==> src/rtl/contador_pkg.sv <==
// Shared types and helpers for the contador_modular counter family.
//   mode_e    : selects whether a step at a bound wraps or saturates.
//   max_count : largest reachable count for a given width and modulus.
//               The modulus minus one is clamped so it never exceeds
//               2**WIDTH-1.
package contador_pkg;

  typedef enum logic {
    MODE_WRAP = 1'b0,
    MODE_SAT  = 1'b1
  } mode_e;

  function automatic int unsigned max_count(input int unsigned width,
                                            input int unsigned modulus);
    int unsigned full;
    full = (32'd1 << width) - 32'd1;
    if (modulus == 0) return 0;
    return ((modulus - 1) > full) ? full : (modulus - 1);
  endfunction

endpackage

==> src/rtl/contador_prescaler.sv <==
// Cycle prescaler: it produces one tick every PRESCALE enabled cycles.
//   clk  : clock, rising edge
//   rst  : synchronous active-high reset, clears the partial count
//   clr  : synchronous clear, discards the partial count
//   en   : advance enable
//   tick : high on the enabled cycle that completes a prescale period
// With PRESCALE=1 there is no state, and tick is en passed straight through.
module contador_prescaler #(
  parameter int PRESCALE = 1
) (
  input  logic clk,
  input  logic rst,
  input  logic clr,
  input  logic en,
  output logic tick
);

  if (PRESCALE <= 1) begin : g_bypass
    // clk, rst and clr are not needed when every enabled cycle is a tick.
    logic unused_inputs;
    assign unused_inputs = clk ^ rst ^ clr;
    assign tick = en;
  end else begin : g_count
    localparam int CW = $clog2(PRESCALE);
    localparam logic [CW-1:0] LAST = CW'(PRESCALE - 1);

    logic [CW-1:0] cnt;

    assign tick = en && !clr && (cnt == LAST);

    // NOTE: sequential state uses non-blocking assignments, so every
    // register in the design samples its pre-edge values.
    always_ff @(posedge clk) begin
      if (rst) begin
        cnt <= '0;
      end else if (clr) begin
        cnt <= '0;
      end else if (en) begin
        cnt <= (cnt == LAST) ? '0 : cnt + CW'(1);
      end
    end
  end

endmodule

==> src/rtl/contador_modular.sv <==
// Parametrised up/down counter with load, prescaler and bound handling.
//   clk      : clock, rising edge
//   rst      : synchronous active-high reset
//   load     : load data_in (clamped to MOD-1) on the next edge
//   data_in  : load value
//   con      : count enable (the prescaler advances while it is high)
//   cup      : direction, 1 = up and 0 = down, sampled only when a step fires
//   data_out : registered count, range 0..MOD-1
//   ovf/udf  : registered one-cycle pulses, up-step at MOD-1 / down-step at 0
//   at_max   : data_out == MOD-1
//   at_min   : data_out == 0
// Priority on each edge is rst, then load, then con.
module contador_modular
  import contador_pkg::*;
#(
  parameter int    WIDTH    = 8,
  parameter int    MOD      = 2 ** WIDTH,
  parameter int    PRESCALE = 1,
  parameter mode_e MODE     = MODE_WRAP
) (
  input  logic             clk,
  input  logic             rst,
  input  logic             load,
  input  logic [WIDTH-1:0] data_in,
  input  logic             con,
  input  logic             cup,
  output logic [WIDTH-1:0] data_out,
  output logic             ovf,
  output logic             udf,
  output logic             at_max,
  output logic             at_min
);

  // Comparisons are made one bit wider than the count. This lets a
  // modulus of 2**WIDTH be represented, and it stops a narrower modulus
  // from wrapping silently.
  localparam logic [WIDTH:0]   MAX_X = (WIDTH+1)'(max_count(WIDTH, MOD));
  localparam logic [WIDTH:0]   MOD_X = (WIDTH+1)'(MOD);
  localparam logic [WIDTH-1:0] MAX_V = MAX_X[WIDTH-1:0];
  localparam logic [WIDTH:0]   ONE_X = (WIDTH+1)'(1);

  logic             tick;
  logic [WIDTH:0]   count_x;
  logic [WIDTH:0]   data_in_x;
  logic [WIDTH:0]   inc_x;
  logic [WIDTH:0]   dec_x;
  logic [WIDTH-1:0] next_count;
  logic             next_ovf;
  logic             next_udf;

  // A load discards any partial prescale and blocks the step on that cycle.
  contador_prescaler #(
    .PRESCALE (PRESCALE)
  ) u_prescaler (
    .clk  (clk),
    .rst  (rst),
    .clr  (load),
    .en   (con && !load),
    .tick (tick)
  );

  assign count_x   = {1'b0, data_out};
  assign data_in_x = {1'b0, data_in};
  assign inc_x     = count_x + ONE_X;
  assign dec_x     = count_x - ONE_X;

  assign at_max = (count_x == MAX_X);
  assign at_min = (data_out == '0);

  // NOTE: every output of this block gets a default first, so no path
  // leaves a variable unassigned and no latch can be inferred.
  always_comb begin
    next_count = data_out;
    next_ovf   = 1'b0;
    next_udf   = 1'b0;
    if (load) begin
      next_count = (data_in_x >= MOD_X) ? MAX_V : data_in;
    end else if (tick) begin
      if (cup) begin
        if (count_x >= MAX_X) begin
          next_ovf   = 1'b1;
          next_count = (MODE == MODE_SAT) ? data_out : '0;
        end else begin
          next_count = inc_x[WIDTH-1:0];
        end
      end else begin
        if (count_x == '0) begin
          next_udf   = 1'b1;
          next_count = (MODE == MODE_SAT) ? data_out : MAX_V;
        end else begin
          next_count = dec_x[WIDTH-1:0];
        end
      end
    end
  end

  always_ff @(posedge clk) begin
    if (rst) begin
      data_out <= '0;
      ovf      <= 1'b0;
      udf      <= 1'b0;
    end else begin
      data_out <= next_count;
      ovf      <= next_ovf;
      udf      <= next_udf;
    end
  end

endmodule
==> config.mk <==
export PLATFORM = asap7
export DESIGN_NAME = contador_modular
export DESIGN_NICKNAME = d
export VERILOG_FILES = /design/src/rtl/contador_pkg.sv /design/src/rtl/contador_prescaler.sv /design/src/rtl/contador_modular.sv
export SDC_FILE = /design/constraint.sdc
export NUM_CORES = 1
export LEC_CHECK = 0
export BUFFER_PORTS_ARGS = -buffer_cell BUFx2_ASAP7_75t_R
export CORE_UTILIZATION = 54
export CORNER = BC
export DETAILED_ROUTE_END_ITERATION = 6
export HOLD_SLACK_MARGIN = 15.0
export PLACE_DENSITY = 0.83
export SYNTH_ARGS = -nofsm -noshare
export SYNTH_HDL_FRONTEND = slang
export SYNTH_SLANG_ARGS = --single-unit
==> constraint.sdc <==
# times in ps, capacitances in fF
create_clock -name clk -period 328 [get_ports clk]
set_input_delay 32.8 -clock clk [delete_from_list [all_inputs] [get_ports clk]]
set_output_delay 32.8 -clock clk [all_outputs]
set_load 0.5 [all_outputs]
Word level (Yosys, flattened, before mapping)
Index checks and enable logic that the tools add are counted.
{"block": "word_totals", "word_cells": 25, "reg_bits": 10, "output_inout_bits": 12}
{"block": "op_classes", "reduce_logical": 7, "magnitude_cmp": 2, "n_bitwise": 2, "muxes": 8, "eq_ne": 1, "n_addsub": 2}
{"cell": "$mux 8", "n": 6}
{"cell": "$ge 8x9->1 const B", "n": 1}
{"cell": "$logic_not 9->1", "n": 1}
{"cell": "$add 8x1->8 const B", "n": 1}
{"cell": "$eq 8x8->1 const B", "n": 1}
{"cell": "$ge 8x8->1 const B", "n": 1}
{"cell": "$logic_not 8->1", "n": 1}
{"cell": "$reduce_or 4->1", "n": 2}
{"cell": "$sub 8x1->8 const B", "n": 1}
{"cell": "$mux 1", "n": 2}
{"cell": "$not 1->1", "n": 2}
{"cell": "$reduce_bool 2->1", "n": 1}
{"cell": "$logic_and 1x1->1", "n": 1}
{"cell": "$logic_not 1->1", "n": 1}

Depth between registers and ports, before layout
Gate-level depths: netlist of run 1.
{"block": "depth", "ltp_word": 5, "mapped_depth": 6, "mapped_depth_nobuf": 5}

By module
Synthesis of run 1 repeated with hierarchy kept, for this count alone.
{"block": "hier_totals", "hier_cells": 106, "hier_area_um2": 11.970}
{"mod": "contador_modular", "area_each_um2": 11.897, "instances": 1, "cells_each": 105}
{"mod": "contador_prescaler", "area_each_um2": 0.073, "instances": 1, "cells_each": 1}

Worst setup path before layout of run 1
Ideal clock, no wire load.
{"block": "synth_path", "path_kind": "reg-to-reg", "start": "reg data_out[3]", "end": "reg data_out[6]", "arrival_time_ps": 151.3, "path_buffers": 0, "period_less_slack_ps": 166.2, "stages_incl_launch_ff": 6, "setup_time_ps": 14.9, "slack_ps": 161.8, "cell_sequence": "DFFHQNx1 -> INVx1 -> AND4x1 -> AO32x1 -> AND5x1 -> OR3x2"}
{"block": "synth_between", "elab_chain_len": 5}
{"element": "start, declared", "line_no": "contador_modular.sv:27", "source": "output logic [WIDTH-1:0] data_out,"}
{"element": "start signal, assigned", "line_no": "contador_modular.sv:103", "source": "data_out <= next_count;"}
{"element": "$sub 8x1->8, or another cell as far along", "line_no": "contador_modular.sv:65", "source": "assign dec_x = count_x - ONE_X;"}
{"element": "$mux 8, on equally long branches", "line_no": "contador_modular.sv:87, contador_modular.sv:80"}
{"element": "$mux 8 *", "line_no": "contador_modular.sv:79", "source": "if (cup) begin"}
{"element": "$mux 8 *", "line_no": "contador_modular.sv:78", "source": "end else if (tick) begin"}
{"element": "$mux 8 *", "line_no": "contador_modular.sv:76", "source": "if (load) begin"}
Mark *: on every way between the ends. The rest lies on a longest branch, timed or not. The select of a mux whose other input is x is not followed.
A chain may end at the register's enable or synchronous reset.

Worst setup path in the final report of run 1
{"block": "layout_path", "start": "reg data_out[4]", "end": "out at_min"}
{"block": "layout_between", "elab_chain_len": 1}
{"element": "$logic_not 8->1", "line_no": "contador_modular.sv:68", "source": "assign at_min = (data_out == '0);"}
{"element": "end, declared", "line_no": "contador_modular.sv:31", "source": "output logic at_min"}
No other way between the ends.

==> run summary, run 1 <==
Hpwl dp - 169 µm
Share of the synthesized area in the top cell type - 0.260
Worst EP arrival - 166 ps
Die Height - 6.55 µm
Total grt overflow - 0
DRC Markers - 0
Bufs on Longest Clock Path - 2
Max H-tree Level - 1
CTS tree - done
Detailed Route WL - 220 µm
Buf+Inv Stages, Crit Path - 1
First-pass GRT wire length - 376 µm
Fraction of layout cells with a size suffix above 1 - 0.385
Vias in the first global route - 928
Minimum clock period - 199 ps
Min-delay worst type - in -> reg
Register-to-Register Path Depth - 5
Power density over cell area - 9090 nW/µm²
Critical Path End Type - output port
Reg2reg setup slack - 158 ps
Area contributors post-synth - DFFHQNx1 (26%), NOR2x1 (7.0%), AO32x1 (6.3%)
Antenna-violating nets left - 0
Sequential area share after synthesis - 0.260
Worst VDD drop - 2.66 mV
Worst skew pair latency - 29 ps
Post-synthesis cell type count - 27
Largest delay share family, worst path - simple AND/OR/NAND/NOR gates
Post-CTS setup buffers - 0
Leakage - 0.00799 µW
TritonRoute pass-1 iters - 3
R2R Path Start - data_out[3]$_SDFFE_PP0P_
Post-synth top area cell - DFFHQNx1
Post-CTS resize count - 0
Critical path cell sequence - AND4x1 -> AND5x1 -> BUFx2
Root buf cell - BUFx2
Max cap viols - 0
Crit Path Max Fanout - 8
Placed Cells incl. Taps - 146
Slowest stage cell, crit path - DFFHQNx1
Max frequency - 5020 MHz
Vias after detailed routing - 944
Total CTS buffers - 3
Worst rel slew slack - 0.800
Sum Neg Setup Slack - 0 ps
Final Non-Filler Cells - 149
Core area - 19.4 µm²
Avg Vias per Cell - 6.34
Status - finished, final reports clean
Wirelength per Cell - 1.48 µm
Worst R2R End - data_out[6]$_SDFFE_PP0P_
Cell count after synthesis - 98
Worst EP required - 295 ps
DRT iter0 DRCs - 29
Hold_ws - 26.2 ps
Hold Crit Start - cup
Setup violators final - 0
Fill cells - 116
Die area - 42.9 µm²
Worst Hold End - ovf$_SDFF_PP0_
# diodes - 0
GRT Overall Usage - 0.0682
Seq cells post-synth - 10
Final Max Tran Viols - 0
CP startpoint kind - flip-flop
Num ports - 25
IO Port Bufs - 24
Crit share post-route - 0.607
Mapped Nets - 111
Row cnt - 16
Post-synthesis cell area - 11.2 µm²
Effective utilization at floorplan - 0.578
Cts hold-fix bufs - 0
Synth warn - 1
Worst-margin pin slew - 64.0 ps
Largest net degree at the start of global routing - 15
Number of nets in the layout - 132
Clock Skews - 1.88 ps
Clock Sinks - 10
Worst-path clk slew - 14 ps
Crit Path Class - reg -> out
Final Hold Fails - 0
Global placer's final weighted congestion - 0.481
Hold path cells - 2
Syn_area_per_cell - 0.114 µm²
Unrepaired setup endpoints after global routing - no
Max stage delay on crit path - 57 ps
Die width - 6.55 µm
Area delta synth->final - 19.7%
## Yosys cell counts (all sizes together)
library cell,number
AND4,6
OR4,1
DFFHQN,10
BUF,8
OA21,1
XOR2,1
NOR2,9
AO32,6
NOR3,1
AO221,2
AND2,5
OR2,1
NAND2,2
AO22,1
AO21,4
AND5,4
INV,15
AND3,7
XNOR2,3
OA211,1
OR3,10
## routing by layer
metal	GRT usage	wire (µm)	vias to the layer above
M6	0	0	0
M4	0.0188	23	15
M5	0.0477	15	0
M2	0.138	80	484
M3	0.130	101	59
M7	0	0	-
M1	-	-	386
## logic make-up (layout without fill, tap and decap cells)
logic type,Yosys count,in the layout,synth area share
compound gates,15,15,0.151
xor+xnor,4,4,0.0573
buf+inv,23,42,0.126
flops,10,10,0.260
simple gates,46,46,0.405
## where the power goes
group	total [µW]	leakage, µW	switching [µW]	internal, µW
sequential	56.8	0.00162	6.62	50.2
combinational	37.1	0.00624	16.0	21.1
clock	27.8	0.000130	15.5	12.3
## layout by cell type, fill, tap and decap left out, types with 4 or more instances in the layout
cell	n
AND2x2	5
AND3x1	7
AND4x1	6
AO21x1	4
AO32x1	6
BUFx2	27
DFFHQNx1	10
INVx1	13
NOR2x1	9
OR3x1	7
## layout make-up
| type | count | area [µm²] | area share |
|---|---|---|---|
| Multi-Input combinational cell | 65 | 6.87 | 0.513 |
| Sequential cell | 10 | 2.92 | 0.218 |
| Timing Repair Buffer | 24 | 1.75 | 0.131 |
| Tap cell | 32 | 0.933 | 0.0696 |
| Inverter | 15 | 0.714 | 0.0533 |
| Clock buffer | 3 | 0.219 | 0.0163 |
## metrics by stage
stage                     area [µm²]  setup WS (ps)  utilization  power (µW)
after CTS                       13.4            130        0.692         122
after global placement          13.2            153        0.681        94.6
after floorplan                 11.2            162            -        87.2
after detailed placement        13.2            152        0.681        95.1
after global routing            13.4            125        0.692         126
final                           13.4            129        0.692         122
## worst max path at each step
| stage | slack [ps] | start | cells after the start | end |
|---|---|---|---|---|
| global placement | 153 | cup | 6 | data_out[6]$_SDFFE_PP0P_ |
| CTS | 130 | data_out[4]$_SDFFE_PP0P_ | 3 | at_min |
| finish | 129 | data_out[4]$_SDFFE_PP0P_ | 3 | at_min |
| detailed placement | 152 | cup | 6 | data_out[6]$_SDFFE_PP0P_ |
| global route | 125 | data_out[4]$_SDFFE_PP0P_ | 3 | at_min |
| floorplan | 162 | data_out[3]$_SDFFE_PP0P_ | 5 | data_out[6]$_SDFFE_PP0P_ |
## sequential cells by signal (all words and copies together), names as in the netlist
register / count
data_out: 8
ovf: 1
udf: 1
Note: power is estimated with default switching activity, not from simulation.
==> inputs of run 2 (changes only) <==
--- a/config.mk
+++ b/config.mk
@@ -5,12 +5,13 @@
 export SDC_FILE = /design/constraint.sdc
 export NUM_CORES = 1
 export LEC_CHECK = 0
+export ABC_AREA = 1
 export BUFFER_PORTS_ARGS = -buffer_cell BUFx2_ASAP7_75t_R
-export CORE_UTILIZATION = 54
+export CORE_UTILIZATION = 49
 export CORNER = BC
 export DETAILED_ROUTE_END_ITERATION = 6
 export HOLD_SLACK_MARGIN = 15.0
-export PLACE_DENSITY = 0.83
+export PLACE_DENSITY = 0.77
 export SYNTH_ARGS = -nofsm -noshare
 export SYNTH_HDL_FRONTEND = slang
 export SYNTH_SLANG_ARGS = --single-unit
==> constraint.sdc (replaced) <==
# times in ps, capacitances in fF
create_clock -name clk -period 180 [get_ports clk]
set_input_delay 18 -clock clk [delete_from_list [all_inputs] [get_ports clk]]
set_output_delay 18 -clock clk [all_outputs]
set_load 0.5 [all_outputs]
==> run 2 against run 1 <==
Worst setup slack worse by 120 ps. Final cell count is 34% higher. Clock power is 90% higher. Die area is 29% higher.
==> run summary, run 2 <==
Clock Sinks - 10
Clock Skews - 0.743 ps
Root buf cell - BUFx2
Unrepaired setup endpoints after global routing - no
Setup violators final - 0
Vias in the first global route - 1165
Total power - 269 µW
Sequential area share after synthesis - 0.202
Critical Path End Type - output port
Avg Vias per Cell - 5.81
Worst EP arrival - 157 ps
Post-synthesis cell type count - 23
Wirelength per Cell - 1.49 µm
Fraction of layout cells with a size suffix above 1 - 0.463
Hold path cells - 3
Reg with most FFs - data_out
Seq cells post-synth - 10
Crit Path Max Fanout - 4
IO Port Bufs - 24
Vias after detailed routing - 1162
Mapped Nets - 134
Status - finished, final reports clean
Max reg flops - 8
Post-synthesis xor/xnor area fraction - 0.0232
Post-synth top area cell - DFFHQNx1
CP startpoint kind - flip-flop
Complex-gate fraction of the synthesized area - 0.320
R2R Path Start - data_out[0]$_SDFFE_PP0P_
Largest delay share family, worst path - flip-flops
M4 wire len - 22 µm
Crit share post-route - 0.972
Final Max Tran Viols - 0
TritonRoute pass-1 iters - 2
Cell count after synthesis - 121
First-pass GRT wire length - 487 µm
Total grt overflow - 0
Reg2reg setup slack - 8 ps
Syn_area_per_cell - 0.119 µm²
Antenna-violating nets left - 0
Max cap viols - 0
DRT iter0 DRCs - 3
Slowest stage cell, crit path - DFFHQNx2
Core area - 27.7 µm²
Bufs on Longest Clock Path - 2
Final Hold Fails - 0
Post-synthesis cell area - 14.4 µm²
Worst-path clk slew - 16 ps
Row cnt - 19
Max layer used - M5
Power density over cell area - 14500 nW/µm²
Die width - 7.43 µm
Adder-cell share of the synthesized area - 0
Largest family of logic cells by synthesized area - simple AND/OR/NAND/NOR gates
Worst skew pair latency - 29 ps
Area delta synth->final - 28.3%
Most frequent cells in the layout - BUFx2 (41), NOR2x1 (16), AOI21x1 (15)
Min-delay worst type - in -> reg
Detailed Route WL - 297 µm
Worst VDD drop - 6.92 mV
Synth warn - 1
Ys async rst share - 0
CTS tree - done
Sum Neg Setup Slack - 0 ps
Global placer's final weighted congestion - 0.470
Share of the synthesized area in the top cell type - 0.202
Routed wl M3 - 146 µm
Hpwl dp - 230 µm
Commonest non-fill, non-tap cell in the layout - BUFx2
Effective utilization at floorplan - 0.522
# diodes - 0
Max H-tree Level - 1
Buf+Inv Stages, Crit Path - 2
Leakage - 0.0111 µW
Total CTS buffers - 3
Top-count cell post-synth - NOR2x1
Finished Cell Area - 18.5 µm²
Simple-gate share of the synthesized area - 0.326
Worst Hold End - data_out[7]$_SDFFE_PP0P_
Crit Path Class - reg -> out
GRT Overall Usage - 0.0675
Die Height - 7.43 µm
Num ports - 25
Area contributors post-synth - DFFHQNx1 (20%), AOI21x1 (12%), NOR2x1 (9.7%)
CP startpoint - data_out[1]$_SDFFE_PP0P_
Worst-margin pin slew - 43.6 ps
M2 Wirelength - 113 µm
Max stage delay on crit path - 53 ps
Critical path cell sequence - NAND2x2 -> NOR2x2 -> NAND3x1 -> INVx1 -> BUFx2
Worst EP required - 162 ps
DRC Markers - 0
Largest regs - data_out x8, ovf x1, udf x1
Register-to-Register Path Depth - 8
Commonest cells post-synth - NOR2x1 (16), AOI21x1 (15), INVx1 (14), DFFHQNx1 (10), NAND2x1 (10)
Minimum clock period - 175 ps
Number of nets in the layout - 177
Worst rel slew slack - 0.864
Max frequency - 5710 MHz
Hold Crit Start - rst
Die area - 55.2 µm²
Synth Flop Type - DFFHQNx1
Largest net degree at the start of global routing - 13
Worst R2R End - data_out[2]$_SDFFE_PP0P_
Placed Area - 16.6 µm²
[run 2: cell count changes in the layout (fill, tap and decap cells not counted), sizes merged, moves of 9 or more]
cell and change:
AOI21 +15, BUF +21, NAND2 +11, NOR2 +10, OAI21 +9, OR3 -10
[run 2: worst min-delay path, delay by kind of cell]
kind | cells | cell delay (ps)
buf+inv | 2 | 32
compound gates | 1 | 8
[run 2: metal layers]
layer	GRT usage	up-vias
M1	-	478
M2	0.137	611
M3	0.139	57
M4	0.0239	16
M5	0.0281	0
M6	0	0
M7	0	-
[run 2: metrics by stage]
step	util	std cells	worst slack, ps	hold slack (ps)
final	0.669	200	4.96	15.4
after global routing	0.669	200	0.173	15.9
after CTS	0.652	197	0.584	15.1
after detailed placement	0.599	179	13.8	35.6
after global placement	0.599	179	16.9	35.1
after floorplan	-	121	25.8	21.9
[run 2: how the worst max path moves through the flow]
stage	to	cells past startpoint
detailed placement	data_out[6]$_SDFFE_PP0P_	7
CTS	at_max	5
floorplan	data_out[4]$_SDFFE_PP0P_	6
global placement	data_out[6]$_SDFFE_PP0P_	7
finish	at_min	5
global route	at_min	5
[run 2: repair_timing]
action	in CTS	in global routing
hold buffers	14	0
setup endpoints to repair	2	2
endpoints found under the hold margin	6	0
setup buffers	1	3
pin swaps	3	4
gates resized for setup	6	3
[run 2: cell type report]
type | instances | area [µm²]
Clock buffer | 3 | 0.219
Tap cell | 38 | 1.11
Sequential cell | 10 | 3.02
Timing Repair Buffer | 45 | 3.50
Fill cell | 154 | 9.17
Multi-Input combinational cell | 86 | 9.78
Inverter | 18 | 0.904
[run 2: cells by family after synthesis]
family,count (synthesis)
AOI/OAI and AO/OA,39
xor gates and xnor gates,2
and+or+nand+nor,45
buffers and inverters,25
DFF,10
[run 2: power breakdown]
part           switching [µW]  internal, µW  leakage, µW  total [µW]
clock                    30.2          22.5     0.000130        52.7
combinational            64.4          50.8      0.00902         115
sequential               9.72          91.1      0.00191         101
total                     104           164       0.0111         269
==> inputs of run 3 (changes only) <==
--- a/config.mk
+++ b/config.mk
@@ -14,4 +14,6 @@
 export PLACE_DENSITY = 0.77
 export SYNTH_ARGS = -nofsm -noshare
 export SYNTH_HDL_FRONTEND = slang
+export SYNTH_HIERARCHICAL = 1
+export SYNTH_MINIMUM_KEEP_SIZE = 0
 export SYNTH_SLANG_ARGS = --single-unit
==> run 3 against run 2 <==
Design area rose by 4.2%. Critical path depth is the same. First-iteration DRC count increased to 6.0 times the previous value. Area after synthesis fell by 4.8%. Worst setup slack worse by 1.1 ps. Synthesized cell count decreased by 3.3%. Utilization grew 5.0 points. Hold slack improved by 2.2 ps. Register-to-register slack about the same. Clock skew grew 1.2 ps. Clock power increased by 31%. Critical endpoint unchanged. Largest cell class unchanged. Highest routed layer unchanged.
==> run summary, run 3 <==
Max reg flops - 8
TritonRoute pass-1 iters - 2
Worst-margin pin slew - 45.4 ps
IO Port Bufs - 24
Worst EP arrival - 158 ps
Synth warn - 33
Commonest cells post-synth - AOI21x1 (16), INVx1 (14), NAND2x1 (14)
Avg Vias per Cell - 5.68
Max cap viols - 0
Ys async rst share - 0
Most frequent cells in the layout - BUFx2 (45), BUFx3 (17), AOI21x1 (16)
Total power - 288 µW
Total CTS buffers - 3
Critical Path End Type - output port
Final Hold Fails - 0
GRT Overall Usage - 0.0771
Setup violators final - 0
Worst skew pair latency - 30 ps
Syn_area_per_cell - 0.118 µm²
Worst EP required - 162 ps
Cell count after synthesis - 117
Crit Path Class - reg -> out
Post-synthesis cell area - 13.7 µm²
Clock Sinks - 10
CTS tree - done
Slowest stage cell, crit path - DFFHQNx2
Vias after detailed routing - 1205
Row cnt - 19
Unrepaired setup endpoints after global routing - no
Fraction of layout cells with a size suffix above 1 - 0.523
Sum Neg Setup Slack - 0 ps
Min-delay worst type - in -> reg
Antenna-violating nets left - 0
Minimum clock period - 176 ps
Post-synth top area cell - DFFHQNx1
Die Height - 7.30 µm
Fill cells - 151
DRT iter0 DRCs - 18
Vias in the first global route - 1220
Total grt overflow - 0
# diodes - 0
Share of the synthesized area in the top cell type - 0.212
Max frequency - 5680 MHz
Num ports - 25
Worst VDD drop - 6.05 mV
Largest regs - data_out x8, ovf x1, udf x1
Reg with most FFs - data_out
Die area - 53.2 µm²
Effective utilization at floorplan - 0.512
Crit Path Max Fanout - 5
Final Max Tran Viols - 0
Detailed Route WL - 313 µm
Worst-path clk slew - 17 ps
Max stage delay on crit path - 53 ps
Die width - 7.30 µm
Top-count cell post-synth - AOI21x1
Post-synthesis cell type count - 25
Crit share post-route - 0.979
Max H-tree Level - 1
Worst rel slew slack - 0.858
DRC Markers - 0
Wirelength per Cell - 1.48 µm
Area delta synth->final - 40.5%
Critical path cell sequence - NAND2x1 -> NOR2x1 -> NAND3x1 -> INVx2 -> BUFx2
First-pass GRT wire length - 509 µm
Root buf cell - BUFx2
Commonest non-fill, non-tap cell in the layout - BUFx2
Power density over cell area - 14900 nW/µm²
Status - finished, final reports clean
Number of nets in the layout - 188
Seq cells post-synth - 10
Hpwl dp - 221 µm
Global placer's final weighted congestion - 0.500
Mapped Nets - 130
Sequential area share after synthesis - 0.212
Core area - 26.9 µm²
Largest net degree at the start of global routing - 12
CP startpoint kind - flip-flop
Bufs on Longest Clock Path - 2
Area contributors post-synth - DFFHQNx1 (21%), AOI21x1 (14%), NAND2x1 (8.9%)
Synth Flop Type - DFFHQNx1
Leakage - 0.0119 µW
Clock Skews - 1.95 ps
==> run 3: changes by cell type after synthesis, moves of 2 or more <==
cell	delta
NAND3x1	-3
BUFx6f	-4
NOR2x1	-6
AND2x2	-3
AND4x1	+2
AO22x1	-3
NAND2x1	+4
INVx2	+2
BUFx2	+3
AND5x1	-2
==> run 3: worst max-delay path: cells and delay by family (launching register included) <==
family / cells / cell delay, ps
flops: 1 / 53
buf+inv: 2 / 21
simple gates: 3 / 52
==> run 3: final cells by class <==
cell class	instances	area (µm²)	share of cell area
multi-input cells	82	9.40	0.487
inverters	19	0.919	0.0475
repair buffers	59	4.55	0.235
well taps	38	1.11	0.0574
flip-flops and latches	10	3.00	0.155
clock buffers	4	0.335	0.0174
==> run 3: stage by stage <==
stage               hold slack [ps]  utilization  std cells  worst slack, ps  area, µm²
finish                         17.6        0.719        212             3.83       19.3
global route                   19.0        0.719        212            0.295       19.3
CTS                            17.6        0.693        205           0.0847       18.6
detailed placement             35.5        0.607        176             8.46       16.3
global placement               35.2        0.607        176             11.3       16.3
floorplan                      21.7            -        117             8.66       13.8
==> run 3: layer usage <==
layer,wire (µm),global-route usage,vias to the layer above
M4,27,0.0268,17
M1,-,-,494
M3,171,0.178,63
M2,102,0.145,631
M6,0,0,0
M7,0,0,-
M5,12,0.0224,0
==> run 3: cell families after synthesis <==
family	Yosys count	synth area share
AOI/OAI and AO/OA	39	0.340
xor gates and xnor gates	2	0.0233
buffers and inverters	25	0.112
DFF	10	0.212
and+or+nand+nor	41	0.312
==> run 3: path summary, 6_finish.rpt <==
| path | startpoint | end | slack, ps | cells past startpoint |
|---|---|---|---|---|
| setup / recovery | data_out[4]$_SDFFE_PP0P_ | at_min | 4 | 5 |
| hold / removal | data_in[3] | data_out[3]$_SDFFE_PP0P_ | 18 | 4 |
| setup reg to reg | data_out[1]$_SDFFE_PP0P_ | data_out[4]$_SDFFE_PP0P_ | 8 | 8 |
| hold reg to reg | data_out[7]$_SDFFE_PP0P_ | udf$_SDFF_PP0_ | 67 | 3 |
==> run 3: what timing repair did <==
item	4_1_cts	5_1_grt
setup endpoints to repair	2	2
setup buffers	7	7
resized for setup	5	2
pin swaps	2	3
hold buffers	18	0
endpoints found under the hold margin	8	0
==> run 3: power breakdown <==
group / switching [µW] / total, µW / leakage, µW / internal [µW]
combinational: 64.0 / 120 / 0.00979 / 55.7
clock: 33.2 / 69.0 / 0.000217 / 35.7
sequential: 8.92 / 99.3 / 0.00186 / 90.4
total: 106 / 288 / 0.0119 / 182
